**src/rtl/ps2_rx_ctrl_if.sv**
```systemverilog
// Host-side bus of the PS/2 receiver: FIFO read port and sticky status flags.
//   rd_en      host -> rx   pop one FIFO entry this cycle
//   clr_flags  host -> rx   clear frame_err and overflow
//   rd_data    rx -> host   FIFO head, {24'b0, code}; 0 when empty
//   empty      rx -> host   FIFO holds no entries
//   full       rx -> host   FIFO holds FIFO_DEPTH entries
//   frame_err  rx -> host   sticky framing/parity/timeout error
//   overflow   rx -> host   sticky: good frame dropped on a full FIFO
interface ps2_rx_ctrl_if;
    logic        rd_en;
    logic        clr_flags;
    logic [31:0] rd_data;
    logic        empty;
    logic        full;
    logic        frame_err;
    logic        overflow;

    modport master (
        output rd_en, clr_flags,
        input  rd_data, empty, full, frame_err, overflow
    );

    modport slave (
        input  rd_en, clr_flags,
        output rd_data, empty, full, frame_err, overflow
    );
endinterface

```
**src/rtl/ps2_rx_ctrl.sv**
```systemverilog
// PS/2 receive controller: synchronizes and filters the raw PS/2 lines, deframes
// 11-bit frames (start, 8 data LSB-first, odd parity, stop) and buffers good
// scancodes in a small FIFO.
//   clk, rst_n  system clock, asynchronous active-low reset
//   ps2_clk     raw PS/2 clock line (asynchronous)
//   ps2_data    raw PS/2 data line (asynchronous)
//   bus         host bus (rd_en, clr_flags, rd_data, empty, full, frame_err, overflow)
module ps2_rx_ctrl #(
    parameter int unsigned TIMEOUT_CYCLES = 5000,
    parameter int unsigned FIFO_DEPTH     = 4
) (
    input  logic           clk,
    input  logic           rst_n,
    input  logic           ps2_clk,
    input  logic           ps2_data,
    ps2_rx_ctrl_if.slave   bus
);

    localparam int unsigned PtrW = $clog2(FIFO_DEPTH);
    localparam int unsigned CntW = PtrW + 1;
    localparam int unsigned ToW  = $clog2(TIMEOUT_CYCLES + 1);

    localparam logic [1:0] StIdle   = 2'd0;
    localparam logic [1:0] StData   = 2'd1;
    localparam logic [1:0] StParity = 2'd2;
    localparam logic [1:0] StStop   = 2'd3;

    // Synchronizers and clock filter
    logic       clk_s1_q, clk_s1_d, clk_s2_q, clk_s2_d;
    logic       dat_s1_q, dat_s1_d, dat_s2_q, dat_s2_d;
    logic [3:0] clk_hist_q, clk_hist_d;
    logic       clk_filt_q, clk_filt_d;
    logic       fall_edge;

    // Deframer
    logic [1:0]     state_q, state_d;
    logic [2:0]     bit_cnt_q, bit_cnt_d;
    logic [7:0]     code_q, code_d;
    logic           parity_q, parity_d;
    logic [ToW-1:0] to_cnt_q, to_cnt_d;
    logic           push_q, push_d;
    logic [7:0]     push_code_q, push_code_d;
    logic           frame_err_set;

    // FIFO and flags
    logic [7:0]      mem_q [FIFO_DEPTH];
    logic [7:0]      mem_d [FIFO_DEPTH];
    logic [PtrW-1:0] wr_ptr_q, wr_ptr_d, rd_ptr_q, rd_ptr_d;
    logic [CntW-1:0] count_q, count_d;
    logic            do_push, do_pop, ovf_set;
    logic            frame_err_q, frame_err_d, overflow_q, overflow_d;

    always_comb begin
        clk_s1_d   = ps2_clk;
        clk_s2_d   = clk_s1_q;
        dat_s1_d   = ps2_data;
        dat_s2_d   = dat_s1_q;
        clk_hist_d = {clk_hist_q[2:0], clk_s2_q};
        clk_filt_d = clk_filt_q;
        if (clk_hist_q == 4'b0000) begin
            clk_filt_d = 1'b0;
        end else if (clk_hist_q == 4'b1111) begin
            clk_filt_d = 1'b1;
        end
        fall_edge = clk_filt_q & ~clk_filt_d;
    end

    always_comb begin
        state_d       = state_q;
        bit_cnt_d     = bit_cnt_q;
        code_d        = code_q;
        parity_d      = parity_q;
        to_cnt_d      = to_cnt_q;
        push_d        = 1'b0;
        push_code_d   = push_code_q;
        frame_err_set = 1'b0;

        unique case (state_q)
            StIdle: begin
                to_cnt_d = '0;
                if (fall_edge) begin
                    if (!dat_s2_q) begin
                        state_d   = StData;
                        bit_cnt_d = 3'd0;
                    end else begin
                        frame_err_set = 1'b1;
                    end
                end
            end
            StData: begin
                if (fall_edge) begin
                    code_d    = {dat_s2_q, code_q[7:1]};
                    bit_cnt_d = bit_cnt_q + 3'd1;
                    if (bit_cnt_q == 3'd7) begin
                        state_d = StParity;
                    end
                end
            end
            StParity: begin
                if (fall_edge) begin
                    parity_d = dat_s2_q;
                    state_d  = StStop;
                end
            end
            StStop: begin
                if (fall_edge) begin
                    state_d = StIdle;
                    // Good frame: stop high and odd parity over data + parity bit
                    if (dat_s2_q && (^{code_q, parity_q})) begin
                        push_d      = 1'b1;
                        push_code_d = code_q;
                    end else begin
                        frame_err_set = 1'b1;
                    end
                end
            end
            default: state_d = StIdle;
        endcase

        // Timeout runs only inside a frame and restarts on every edge
        if (state_q != StIdle) begin
            if (fall_edge) begin
                to_cnt_d = '0;
            end else if (to_cnt_q == ToW'(TIMEOUT_CYCLES - 1)) begin
                state_d       = StIdle;
                bit_cnt_d     = 3'd0;
                code_d        = 8'd0;
                to_cnt_d      = '0;
                frame_err_set = 1'b1;
            end else begin
                to_cnt_d = to_cnt_q + ToW'(1);
            end
        end
    end

    always_comb begin
        do_pop  = bus.rd_en && (count_q != '0);
        // A pop in the same cycle frees a slot, so a push onto a full FIFO is allowed
        do_push = push_q && ((count_q != CntW'(FIFO_DEPTH)) || do_pop);
        ovf_set = push_q && !do_push;

        mem_d = mem_q;
        if (do_push) begin
            mem_d[wr_ptr_q] = push_code_q;
        end
        wr_ptr_d = do_push ? wr_ptr_q + PtrW'(1) : wr_ptr_q;
        rd_ptr_d = do_pop  ? rd_ptr_q + PtrW'(1) : rd_ptr_q;

        unique case ({do_push, do_pop})
            2'b10:   count_d = count_q + CntW'(1);
            2'b01:   count_d = count_q - CntW'(1);
            default: count_d = count_q;
        endcase

        // Set events take priority over clr_flags
        frame_err_d = frame_err_set ? 1'b1 : (bus.clr_flags ? 1'b0 : frame_err_q);
        overflow_d  = ovf_set       ? 1'b1 : (bus.clr_flags ? 1'b0 : overflow_q);
    end

    always_ff @(posedge clk or negedge rst_n) begin
        if (!rst_n) begin
            clk_s1_q    <= 1'b1;
            clk_s2_q    <= 1'b1;
            dat_s1_q    <= 1'b1;
            dat_s2_q    <= 1'b1;
            clk_hist_q  <= 4'b1111;
            clk_filt_q  <= 1'b1;
            state_q     <= StIdle;
            bit_cnt_q   <= 3'd0;
            code_q      <= 8'd0;
            parity_q    <= 1'b0;
            to_cnt_q    <= '0;
            push_q      <= 1'b0;
            push_code_q <= 8'd0;
            for (int i = 0; i < int'(FIFO_DEPTH); i++) begin
                mem_q[i] <= 8'd0;
            end
            wr_ptr_q    <= '0;
            rd_ptr_q    <= '0;
            count_q     <= '0;
            frame_err_q <= 1'b0;
            overflow_q  <= 1'b0;
        end else begin
            clk_s1_q    <= clk_s1_d;
            clk_s2_q    <= clk_s2_d;
            dat_s1_q    <= dat_s1_d;
            dat_s2_q    <= dat_s2_d;
            clk_hist_q  <= clk_hist_d;
            clk_filt_q  <= clk_filt_d;
            state_q     <= state_d;
            bit_cnt_q   <= bit_cnt_d;
            code_q      <= code_d;
            parity_q    <= parity_d;
            to_cnt_q    <= to_cnt_d;
            push_q      <= push_d;
            push_code_q <= push_code_d;
            mem_q       <= mem_d;
            wr_ptr_q    <= wr_ptr_d;
            rd_ptr_q    <= rd_ptr_d;
            count_q     <= count_d;
            frame_err_q <= frame_err_d;
            overflow_q  <= overflow_d;
        end
    end

    assign bus.empty     = (count_q == '0);
    assign bus.full      = (count_q == CntW'(FIFO_DEPTH));
    assign bus.rd_data   = bus.empty ? 32'd0 : {24'd0, mem_q[rd_ptr_q]};
    assign bus.frame_err = frame_err_q;
    assign bus.overflow  = overflow_q;

endmodule

```
**src/flat_wrapper.sv**
```systemverilog
// flat-port wrapper written by rule: the top's interface ports become plain ports
module ps2_rx_ctrl_flat 
#(
    parameter int unsigned TIMEOUT_CYCLES = 5000,
    parameter int unsigned FIFO_DEPTH     = 4
)
  (clk, rst_n, ps2_clk, ps2_data, bus_rd_en, bus_clr_flags, bus_rd_data, bus_empty, bus_full, bus_frame_err, bus_overflow);
  ps2_rx_ctrl_if bus_i ();
  input  logic clk;
  input  logic rst_n;
  input  logic ps2_clk;
  input  logic ps2_data;
  input wire logic [$bits(bus_i.rd_en)-1:0] bus_rd_en;
  input wire logic [$bits(bus_i.clr_flags)-1:0] bus_clr_flags;
  output wire logic [$bits(bus_i.rd_data)-1:0] bus_rd_data;
  output wire logic [$bits(bus_i.empty)-1:0] bus_empty;
  output wire logic [$bits(bus_i.full)-1:0] bus_full;
  output wire logic [$bits(bus_i.frame_err)-1:0] bus_frame_err;
  output wire logic [$bits(bus_i.overflow)-1:0] bus_overflow;
  assign bus_i.rd_en = bus_rd_en;
  assign bus_i.clr_flags = bus_clr_flags;
  assign bus_rd_data = bus_i.rd_data;
  assign bus_empty = bus_i.empty;
  assign bus_full = bus_i.full;
  assign bus_frame_err = bus_i.frame_err;
  assign bus_overflow = bus_i.overflow;
  ps2_rx_ctrl #(.TIMEOUT_CYCLES(TIMEOUT_CYCLES), .FIFO_DEPTH(FIFO_DEPTH)) u_core (.clk(clk), .rst_n(rst_n), .ps2_clk(ps2_clk), .ps2_data(ps2_data), .bus(bus_i));
endmodule
```
**config.mk**
```make
export PLATFORM = asap7
export DESIGN_NAME = ps2_rx_ctrl_flat
export DESIGN_NICKNAME = d
export VERILOG_FILES = /design/src/rtl/ps2_rx_ctrl_if.sv /design/src/rtl/ps2_rx_ctrl.sv /design/src/flat_wrapper.sv
export SDC_FILE = /design/constraint.sdc
export NUM_CORES = 1
export LEC_CHECK = 0
export ABC_CLOCK_PERIOD_IN_PS = 270
export BUFFER_PORTS_ARGS = -buffer_cell BUFx4_ASAP7_75t_R
export CAP_MARGIN = 20
export CORE_ASPECT_RATIO = 0.6
export CORE_MARGIN = 1.5
export CORE_UTILIZATION = 60
export CORNER = BC
export CTS_CLUSTER_SIZE = 14
export DETAILED_ROUTE_END_ITERATION = 12
export GPL_TIMING_DRIVEN = 0
export PLACE_DENSITY = 0.82
export SLEW_MARGIN = 20
export SYNTH_ARGS = -nofsm -noshare
export SYNTH_HDL_FRONTEND = slang
export SYNTH_SLANG_ARGS = --single-unit
```
**constraint.sdc**
```tcl
# times in ps, capacitances in fF
create_clock -name clk -period 270 [get_ports clk]
set_clock_uncertainty 10 [all_clocks]
set_input_delay 0 -clock clk [delete_from_list [all_inputs] [get_ports clk]]
set_output_delay 0 -clock clk [all_outputs]
set_load 3 [all_outputs]
```
==> results of run 1 <==
[stage by stage]
step / cells / hold WS, ps
final: 677 / -0.0696
after global routing: 677 / 2.20
after CTS: 677 / 0.0876
after detailed placement: 637 / -3.69
after global placement: 637 / -3.74
after floorplan: 563 / -35.8
[state kept, by name, indices dropped and copies added (netlist names), 2 cells and up]
| name | cells |
|---|---|
| u_core.bit_cnt_q | 3 |
| u_core.clk_hist_q | 4 |
| u_core.code_q | 8 |
| u_core.count_q | 3 |
| u_core.mem_q | 32 |
| u_core.push_code_q | 8 |
| u_core.rd_ptr_q | 2 |
| u_core.state_q | 2 |
| u_core.to_cnt_q | 13 |
| u_core.wr_ptr_q | 2 |
[what timing repair did]
action | 4_1_cts | 5_1_grt
hold buffers | 24 | 0
setup buffers | 0 | 0
endpoints found under the hold margin | 87 | 0
[placed cells by master (no fill, tap or decap), drive strengths merged, types with 2 or more instances in the layout]
cell type | Yosys | layout
OR2 | 13 | 13
OAI21 | 5 | 5
NAND2 | 65 | 65
AND2 | 6 | 6
AOI21 | 4 | 4
AO21 | 10 | 10
OR4 | 10 | 10
OA21 | 55 | 55
AND3 | 20 | 20
TIELO | 1 | 24
XOR2 | 2 | 2
AND4 | 4 | 4
OR3 | 16 | 16
INV | 56 | 60
XNOR2 | 14 | 14
TIEHI | 1 | 86
DFFASRHQN | 86 | 86
OA211 | 28 | 28
BUF | 48 | 100
NOR2 | 6 | 6
[worst reg2reg max path: stages (launching register included)]
cell,delay [ps]
DFFASRHQNx1,56
OR5x1,46
OR3x2,33
OR2x2,23
OR3x1,26
XNOR2x1,12
AND2x4,15
[final timing paths]
check / to / slack (ps) / cells past startpoint
worst min-delay path: u_core.bus.frame_err / -0.07 / 6
worst max-delay path: bus_rd_data[5] / 35 / 4
worst max register to register: u_core.to_cnt_q[12] / 38 / 6
min in group asynchronous: u_core.bus.overflow / 9 / 6
max in group asynchronous: u_core.mem_q[6] / 190 / 6
worst min register to register: u_core.clk_s2_q / 21 / 1
[power groups by stage]
stage	registers (mW)	clock network, mW	logic, mW
5_1_grt	0.425	0.338	0.607
2_1_floorplan	0.423	0	0.493
3_3_place_gp	0.430	0	0.563
6_report	0.421	0.323	0.585
3_5_place_dp	0.431	0	0.572
4_1_cts	0.421	0.323	0.581
[cell families (layout without fill, tap and decap cells)]
logic type             Yosys count  in the layout  share of synthesized area, %
AO/OA/AOI/OAI                  104            104                          16.8
buffers and inverters          104            160                          9.71
flip-flops                      86             86                          49.5
other                            2            110                         0.133
XOR/XNOR                        16             16                          3.94
AND/OR/NAND/NOR                143            143                          20.0
[layer usage]
| metal | GRT usage (%) | vias to the layer above | wire, um |
|---|---|---|---|
| M1 | - | 1670 | - |
| M6 | 0 | 0 | 0 |
| M2 | 19.9 | 2470 | 455 |
| M5 | 1.47 | 0 | 21 |
| M4 | 2.61 | 34 | 142 |
| M7 | 0 | - | 0 |
| M3 | 14.7 | 315 | 545 |
[final cells by class]
cell class	count	area [um^2]
well taps	58	1.69
clock inverters	4	0.321
repair buffers	40	3.48
clock buffers	12	1.56
fillers	567	28.0
plain buffers	48	3.95
tie cells	110	4.81
multi-input cells	263	26.8
inverters	56	2.45
flip-flops and latches	86	32.6
[cells in the mapped netlist (4+ instances only)]
library cell / count
DFFASRHQNx1: 86
NAND2x1: 65
INVx1: 56
OA21x2: 55
BUFx2: 41
OA211x2: 28
AND3x1: 20
OR3x1: 15
OR2x2: 13
XNOR2x2: 12
OR4x1: 10
AO21x1: 9
BUFx6f: 6
NOR2x1: 6
OAI21x1: 5
AND2x2: 4
AND4x1: 4
AOI21x1: 4
==> key figures, run 1 <==
Detailed routing
  • DR vias: 4,489
  • Remaining antenna violation count: 0
  • Avg WL per Cell: 1.72 um
  • DR pass1 iterations: 4
  • Via density per instance: 6.63
  • WL final: 1170 um
  • Initial DRC count: 154
  • DR DRC count: 0

Logic synthesis
  • Yosys warnings: 1
  • Yosys top cell by area: DFFASRHQNx1
  • Async S/R FF share, synth: 100%
  • Synth Area per Inst: 0.145 um^2
  • Synth top area share: 49.5%
  • Post-synth cell types: 31
  • Synth Cell Area: 65.9 um^2
  • Area contributors post-synth: DFFASRHQNx1, NAND2x1, OA21x2, OA211x2, BUFx2
  • Seq/Total Area, Yosys: 49.5%
  • Synthesized flop and latch total: 86
  • Primary FF master, synth: DFFASRHQNx1
  • Synth Instances: 455

Floorplan
  • Ports: 42
  • Standard-cell row count: 29
  • Core area: 106 um^2
  • Die Ht: 11.1 um
  • Initial Util: 62.4%
  • Die ar.: 184 um^2
  • Die span in x: 16.5 um

Timing
  • Minimum clock period after layout: 235 ps
  • Fmax: 4.26 GHz
  • RSZ-0062 raised after global routing: no
  • TNS Setup: 0 ps
  • Worst slew margin: 51.8%
  • Final worst setup slack: 35.4 ps
  • Fin crit share: 86.9%
  • Max-slew violation count: 0
  • Final setup fails: 0
  • Tightest Pin Transition: 154 ps
  • Hold Fails Final Rpt: 1
  • Hold Slack: -0.0696 ps

Clocking
  • Clock sink count: 86
  • Root Driver: BUFx4
  • CTS clock-pin slew for the worst setup and hold paths: 20 ps
  • Clock tree buffer depth: 2
  • Number of CTS-inserted buffers: 9
  • Worst-Skew Late Latency: 48 ps
  • CTS tree: done
  • H-tree depth: 3

Final layout
  • Post-layout util: 73.5%
  • Diode count: 0
  • Finished Cell Area: 77.7 um^2
  • Nets: 620
  • Share of cells above drive strength 1: 36.0%
  • Area growth from synthesis to layout: 17.9%

Worst setup path
  • WP data arrival: 225 ps
  • Critical Path, Cell by Cell: INVx1 -> OA211x2 -> OA21x2 -> BUFx4
  • CP required: 260 ps
  • Critical path type: reg -> out
  • Setup crit start: u_core.rd_ptr_q[0]
  • Slowest cell on the critical path: DFFASRHQNx1
  • Critical R2R Launch: u_core.to_cnt_q[0]
  • Max FO, Critical Path: 10
  • Critical Path Max Stage Delay: 64 ps
  • Worst path buffer plus inverter count: 2
  • CP Capture Type: primary output
  • Startpoint Class: register
  • Crit path max-delay family: flip-flops

Place
  • Port-buffer cells: 16
  • Placer Congestion: 0.575
  • Placement Cell Area: 74.0 um^2
  • Post-DP HPWL: 840 um
  • DP Worst Slack: 41.4 ps

Hold path
  • Hold Crit Class: in -> reg
  • Hold Startpoint: bus_clr_flags

Global routing
  • Vias in the first global route: 4,063
  • First-pass GRT wire length: 1930 um
  • GRT Resource Usage Total: 7.90%
  • Total congestion overflow: 0
  • Largest net degree at the start of global routing: 78

Power and ir drop
  • Internal power: 803 uW
  • Net Switching: 526 uW
  • Total power draw: 1.33 mW
  • Leak: 41.3 nW
  • Sw frac: 39.6%
  • Flop pwr share: 31.7%
  • Peak VDD IR: 7130 uV
  • PD cells: 17,100 nW/um^2
  • Combinational power share: 44.0%
  • Clock power frac: 24.3%

Status
  • Status: complete, but fails checks
  • Failing checks: hold timing

Flow run
  • Max-cap violations: 0
Note: power is estimated with default switching activity, not from simulation.
==> run 2: changes to the inputs <==
--- a/config.mk
+++ b/config.mk
@@ -5,17 +5,16 @@
 export SDC_FILE = /design/constraint.sdc
 export NUM_CORES = 1
 export LEC_CHECK = 0
-export ABC_CLOCK_PERIOD_IN_PS = 270
+export ABC_AREA = 1
 export BUFFER_PORTS_ARGS = -buffer_cell BUFx4_ASAP7_75t_R
 export CAP_MARGIN = 20
-export CORE_ASPECT_RATIO = 0.6
 export CORE_MARGIN = 1.5
 export CORE_UTILIZATION = 60
 export CORNER = BC
 export CTS_CLUSTER_SIZE = 14
 export DETAILED_ROUTE_END_ITERATION = 12
 export GPL_TIMING_DRIVEN = 0
-export PLACE_DENSITY = 0.82
+export PLACE_DENSITY = 0.81
 export SLEW_MARGIN = 20
 export SYNTH_ARGS = -nofsm -noshare
 export SYNTH_HDL_FRONTEND = slang
==> run 2 against run 1 <==
Synthesized cell count rose by 9.0%. Utilization fell by 1.0 points. Sequential power hardly changed. Critical endpoint is now bus_rd_data[6]. The run now ends clean. Worst setup slack worse by 11 ps. Hold slack improved by 2.5 ps.
==> key figures, run 2 <==
Detailed routing
  • Routed length on M3: 609 um
  • Avg WL per Cell: 1.53 um
  • WL final: 1130 um
  • DR pass1 iterations: 2
  • Via density per instance: 5.97
  • Remaining antenna violation count: 0
  • DR vias: 4,418
  • Initial DRC count: 79
  • DR DRC count: 0
  • M4 wire length: 76 um
  • M2 wire length: 421 um

Final layout
  • Share of cells above drive strength 1: 25.1%
  • Nets: 663
  • Regs by FF count: u_core.mem_q x32, u_core.to_cnt_q x13
  • Final Non-Filler Cells: 740
  • Max FFs per register: 32
  • Diode count: 0
  • Most frequent cells in the layout: DFFASRHQNx1, TIEHIx1, AO21x1, INVx1
  • Area growth from synthesis to layout: 18.1%
  • Reg with most FFs: u_core.mem_q

Logic synthesis
  • Area contributors post-synth: DFFASRHQNx1, AO21x1, NAND2x1, NOR2x1, INVx1
  • Post-synth cell types: 30
  • Largest family of logic cells by synthesized area: simple AND/OR/NAND/NOR gates
  • Synth Cell Area: 69.5 um^2
  • Post-synthesis simple-gate area fraction: 20.7%
  • Synth top area share: 46.9%
  • Async S/R FF share, synth: 100%
  • Primary FF master, synth: DFFASRHQNx1
  • Seq/Total Area, Yosys: 46.9%
  • Yosys warnings: 1
  • Yosys top cell by area: DFFASRHQNx1
  • Adder-cell share of the synthesized area: 0%
  • Xor-xnor portion of the synthesized cell area: 5.31%
  • Synth Instances: 496
  • Synthesized flop and latch total: 86
  • Most frequent cell after synthesis: DFFASRHQNx1
  • Complex-gate fraction of the synthesized area: 18.1%
  • Top cells by count, synth: DFFASRHQNx1, AO21x1, INVx1
  • Synth Area per Inst: 0.140 um^2

Worst setup path
  • WP data arrival: 235 ps
  • Startpoint Class: register
  • Critical R2R Launch: u_core.count_q[1]
  • Critical Path, Cell by Cell: BUFx2 -> INVx1 -> BUFx2 -> AO21x1 -> AO21x1 -> AOI21x1 -> BUFx4
  • Setup crit start: u_core.rd_ptr_q[1]
  • CP required: 260 ps
  • Critical Path Max Stage Delay: 41 ps
  • Max FO, Critical Path: 10
  • CP Capture Type: primary output
  • Slowest cell on the critical path: DFFASRHQNx1
  • Critical path type: reg -> out

Clocking
  • Worst-Skew Late Latency: 48 ps
  • Clock sink count: 86
  • CTS tree: done
  • CTS clock-pin slew for the worst setup and hold paths: 19 ps
  • Setup bufs post-CTS: 0
  • Clock tree buffer depth: 2
  • H-tree depth: 3
  • Root Driver: BUFx4
  • Number of CTS-inserted buffers: 9

Floorplan
  • Die span in x: 13.8 um
  • Die Ht: 13.8 um
  • Die ar.: 189 um^2
  • Core area: 113 um^2
  • Standard-cell row count: 39
  • Initial Util: 61.4%
  • Ports: 42

Timing
  • Max-slew violation count: 0
  • Tightest Pin Transition: 167 ps
  • Worst slew margin: 47.9%
  • Fin crit share: 90.9%
  • TNS Setup: 0 ps
  • Hold Fails Final Rpt: 0
  • Final setup fails: 0
  • Fmax: 4.08 GHz
  • Minimum clock period after layout: 245 ps
  • RSZ-0062 raised after global routing: no
  • Hold Slack: 2.43 ps

Hold path
  • Hold Crit Class: in -> async

Place
  • Port-buffer cells: 17
  • Post-DP HPWL: 819 um
  • Placer Congestion: 0.505
  • Placed cells: 699

Power and ir drop
  • Total power draw: 1.27 mW
  • Leak: 42.0 nW
  • PD cells: 15,500 nW/um^2
  • Peak VDD IR: 11,900 uV

Flow run
  • Max-cap violations: 0

Global routing
  • GRT Resource Usage Total: 7.55%
  • Largest net degree at the start of global routing: 78
  • Vias in the first global route: 4,221
  • Total congestion overflow: 0
  • First-pass GRT wire length: 1940 um

Status
  • Status: finished clean
run 2: changes by cell type after synthesis, sizes merged, moves of 19 or more:
cell,before,now
OA21,55,19
NOR2,6,46
AOI21,4,23
OA211,28,0
AO21,10,68
run 2: cell type report:
type | instances | area, um^2
buffer | 41 | 3.11
timing repair buffer | 42 | 3.66
tie | 110 | 4.81
multi-input combinational | 299 | 30.6
inverter | 68 | 3.06
fill | 568 | 31.1
sequential | 86 | 32.6
clock buffer | 13 | 1.63
clock inverter | 3 | 0.277
tap | 78 | 2.27
run 2: kinds of logic after synthesis:
group | after synthesis
AND/OR/NAND/NOR | 150
AO/OA/AOI/OAI | 126
buffers and inverters | 109
flip-flops | 86
XOR/XNOR | 23
other | 2
run 2: report_power, final:
group	internal, mW	switching, mW	total [mW]
Sequential	0.391	0.0282	0.419
Clock	0.158	0.168	0.326
Combinational	0.248	0.274	0.522
Total	0.798	0.470	1.27
run 2: per-layer routing:
metal	GRT usage (%)	vias to the layer above	share of wire, %
M1	-	1761	-
M2	16.4	2431	37
M3	16.5	190	54
M4	1.83	36	6.7
M5	1.90	0	2.1
M6	0	0	0
M7	0	-	0
run 2: timing repair:
| action | CTS | global route |
|---|---|---|
| hold buffers | 25 | 0 |
| setup endpoints to repair | 0 | 0 |
| hold endpoints to repair | 89 | 0 |
run 2: stage by stage:
step | util [%] | setup WS, ps | instance area [um^2]
floorplan | - | 50.4 | 74.2
global placement | 69.1 | 39.1 | 78.2
detailed placement | 69.1 | 37.4 | 78.2
CTS | 72.5 | 23.6 | 82.0
global route | 72.5 | 13.4 | 82.0
finish | 72.5 | 24.7 | 82.0
run 2: critical path: cells and delay by family, from the launching register on:
family | cells | cell delay (ps)
flip-flops | 1 | 41
buffers and inverters | 4 | 97
AO/OA/AOI/OAI | 3 | 46
run 2: final timing paths:
kind                                     to  slack, ps  cells past startpoint
hold reg to reg             u_core.clk_s2_q         21                      1
hold / removal             u_core.mem_q[14]          2                      6
setup / recovery             bus_rd_data[6]         25                      7
max in group asynchronous  u_core.code_q[7]        189                      6
min in group clk            u_core.dat_s1_q          3                      6
setup reg to reg           u_core.mem_q[13]         32                      7
==> run 3: changes to the inputs <==
--- a/config.mk
+++ b/config.mk
@@ -5,7 +5,6 @@
 export SDC_FILE = /design/constraint.sdc
 export NUM_CORES = 1
 export LEC_CHECK = 0
-export ABC_AREA = 1
 export BUFFER_PORTS_ARGS = -buffer_cell BUFx4_ASAP7_75t_R
 export CAP_MARGIN = 20
 export CORE_MARGIN = 1.5
@@ -14,7 +13,7 @@
 export CTS_CLUSTER_SIZE = 14
 export DETAILED_ROUTE_END_ITERATION = 12
 export GPL_TIMING_DRIVEN = 0
-export PLACE_DENSITY = 0.81
+export PLACE_DENSITY = 0.82
 export SLEW_MARGIN = 20
 export SYNTH_ARGS = -nofsm -noshare
 export SYNTH_HDL_FRONTEND = slang
==> run 3 against run 2 <==
Die area down 4.0%. Global-route usage is 0.26 points higher. Critical path type is now reg -> reg. Cell count shrank 5.4%. Combinational power grew 10%. Clock power decreased by 14%. Non-clock buffer count grew 10. Critical path depth decreased by 1. Largest cell class unchanged. Power is 0.53% higher. Sequential power about the same. Final area fell by 4.4%. First-iteration DRC count up 52%. Critical endpoint is now u_core.to_cnt_q[12]. Flip-flop and latch count unchanged.
==> key figures, run 3 (synthesis gave the netlist of run 1 again) <==
Final layout
  • Max FFs per register: 32
  • Diode count: 0
  • Most frequent cells in the layout: DFFASRHQNx1, TIEHIx1, BUFx2, NAND2x1, INVx1
  • Share of cells above drive strength 1: 36.5%
  • Regs by FF count: u_core.mem_q x32, u_core.to_cnt_q x13
  • Final Non-Filler Cells: 700
  • Layout fillers: 561
  • Nets: 625
  • Area growth from synthesis to layout: 19.0%
  • Reg with most FFs: u_core.mem_q

Place
  • Post-DP HPWL: 814 um
  • Placer Congestion: 0.513
  • DP Worst Slack: 40.9 ps
  • Port-buffer cells: 16
  • Placed cells: 655

Global routing
  • Largest net degree at the start of global routing: 60
  • Total congestion overflow: 0
  • Vias in the first global route: 4,111
  • GRT Resource Usage Total: 7.81%
  • First-pass GRT wire length: 1880 um

Detailed routing
  • Initial DRC count: 120
  • Routed length on M3: 609 um
  • M4 wire length: 100 um
  • DR DRC count: 0
  • WL final: 1120 um
  • M2 wire length: 369 um
  • Avg WL per Cell: 1.60 um
  • Via density per instance: 6.25
  • Remaining antenna violation count: 0
  • DR vias: 4,376
  • DR pass1 iterations: 3

Worst setup path
  • WP data arrival: 262 ps
  • Critical R2R Launch: u_core.to_cnt_q[0]
  • Startpoint Class: register
  • Slowest cell on the critical path: DFFASRHQNx1
  • Max FO, Critical Path: 5
  • CP Capture Type: register
  • CP required: 297 ps
  • R2R Path End: u_core.to_cnt_q[12]
  • Critical Path, Cell by Cell: OR5x1 -> OR3x2 -> OR2x2 -> OR3x1 -> XNOR2x1 -> AND2x4
  • FF-to-FF setup slack: 35 ps
  • Critical path type: reg -> reg
  • Critical Path Max Stage Delay: 59 ps
  • Worst Reg2Reg Path Length in Cells: 6

Floorplan
  • Die span in x: 13.5 um
  • Core area: 107 um^2
  • Ports: 42
  • Initial Util: 61.6%
  • Die ar.: 182 um^2
  • Standard-cell row count: 38
  • Die Ht: 13.5 um

Timing
  • RSZ-0062 raised after global routing: no
  • Worst slew margin: 58.5%
  • Minimum clock period after layout: 235 ps
  • TNS Setup: 0 ps
  • Fin crit share: 87.2%
  • Final worst setup slack: 34.7 ps
  • Hold Fails Final Rpt: 0
  • Final setup fails: 0
  • Max-slew violation count: 0
  • Tightest Pin Transition: 133 ps
  • Fmax: 4.25 GHz

Clocking
  • Post-CTS Hold Fix Bufs: 29
  • CTS clock-pin slew for the worst setup and hold paths: 32 ps
  • Setup bufs post-CTS: 0
  • CTS tree: done
  • Clock sink count: 86
  • Number of CTS-inserted buffers: 9
  • Root Driver: BUFx2
  • Clock tree buffer depth: 2
  • H-tree depth: 3
  • Worst-Skew Late Latency: 50 ps

Power and ir drop
  • Total power draw: 1.27 mW
  • Peak VDD IR: 9870 uV
  • PD cells: 16,200 nW/um^2
  • Leak: 41.1 nW

Flow run
  • Max-cap violations: 0

Status
  • Status: finished clean

Hold path
  • Hold Crit Class: in -> async
[run 3: cell types whose count changed in the layout (fill, tap and decap cells not counted), moves of 9 or more]
cell,previous run,this run
AND2x2,15,4
AND3x1,11,20
AO21x1,68,9
AOI21x1,23,4
BUFx2,58,78
BUFx4,26,16
NOR2x1,42,6
OA211x2,0,28
OA21x2,19,55
OR2x2,0,13
OR3x1,1,15
OR4x1,1,10
XOR2x2,17,2
[run 3: critical path, delay by kind of cell (launching register included)]
kind / cells / cell delay, ps
AND/OR/NAND/NOR: 5 / 142
flip-flops: 1 / 59
XOR/XNOR: 1 / 12
[run 3: final cells by class]
| class | instances | area [um^2] | area share, % |
|---|---|---|---|
| flip-flops and latches | 86 | 32.6 | 41.6 |
| multi-input cells | 263 | 26.8 | 34.2 |
| tie cells | 110 | 4.81 | 6.13 |
| plain buffers | 48 | 3.95 | 5.04 |
| repair buffers | 45 | 3.85 | 4.91 |
| inverters | 56 | 2.45 | 3.12 |
| well taps | 76 | 2.22 | 2.82 |
| clock buffers | 11 | 1.06 | 1.36 |
| clock inverters | 5 | 0.685 | 0.873 |
[run 3: metrics by stage]
step	util (%)	hold slack (ps)	area, um^2
floorplan	-	-35.8	70.6
global placement	69.7	-3.68	74.5
detailed placement	69.7	-3.60	74.5
CTS	73.4	5.00	78.5
global route	73.4	3.80	78.5
finish	73.4	4.93	78.5
[run 3: routing by layer]
layer  part of all wire, %  GRT usage [%]  vias to the layer above
M1                       -              -                     1680
M6                       0              0                        0
M7                       0              0                        -
M4                     9.0           1.88                       43
M3                      55           17.1                      258
M5                     3.3           2.49                        2
M2                      33           16.6                     2393
[run 3: worst max path at each step]
| stage | start | end | slack [ps] | depth (start not counted) |
|---|---|---|---|---|
| finish | u_core.to_cnt_q[0] | u_core.to_cnt_q[12] | 35 | 6 |
| global route | u_core.rd_ptr_q[1] | bus_rd_data[1] | 26 | 6 |
| CTS | u_core.rd_ptr_q[1] | bus_rd_data[1] | 35 | 6 |
| detailed placement | u_core.to_cnt_q[0] | u_core.to_cnt_q[12] | 41 | 6 |
| global placement | u_core.to_cnt_q[0] | u_core.to_cnt_q[12] | 43 | 6 |
| floorplan | u_core.to_cnt_q[0] | u_core.to_cnt_q[12] | 49 | 6 |
[run 3: power by group]
part	internal, mW	switching (mW)	leakage, nW
registers	0.371	0.0498	8.99
clock network	0.102	0.178	1.14
logic	0.279	0.295	31.0
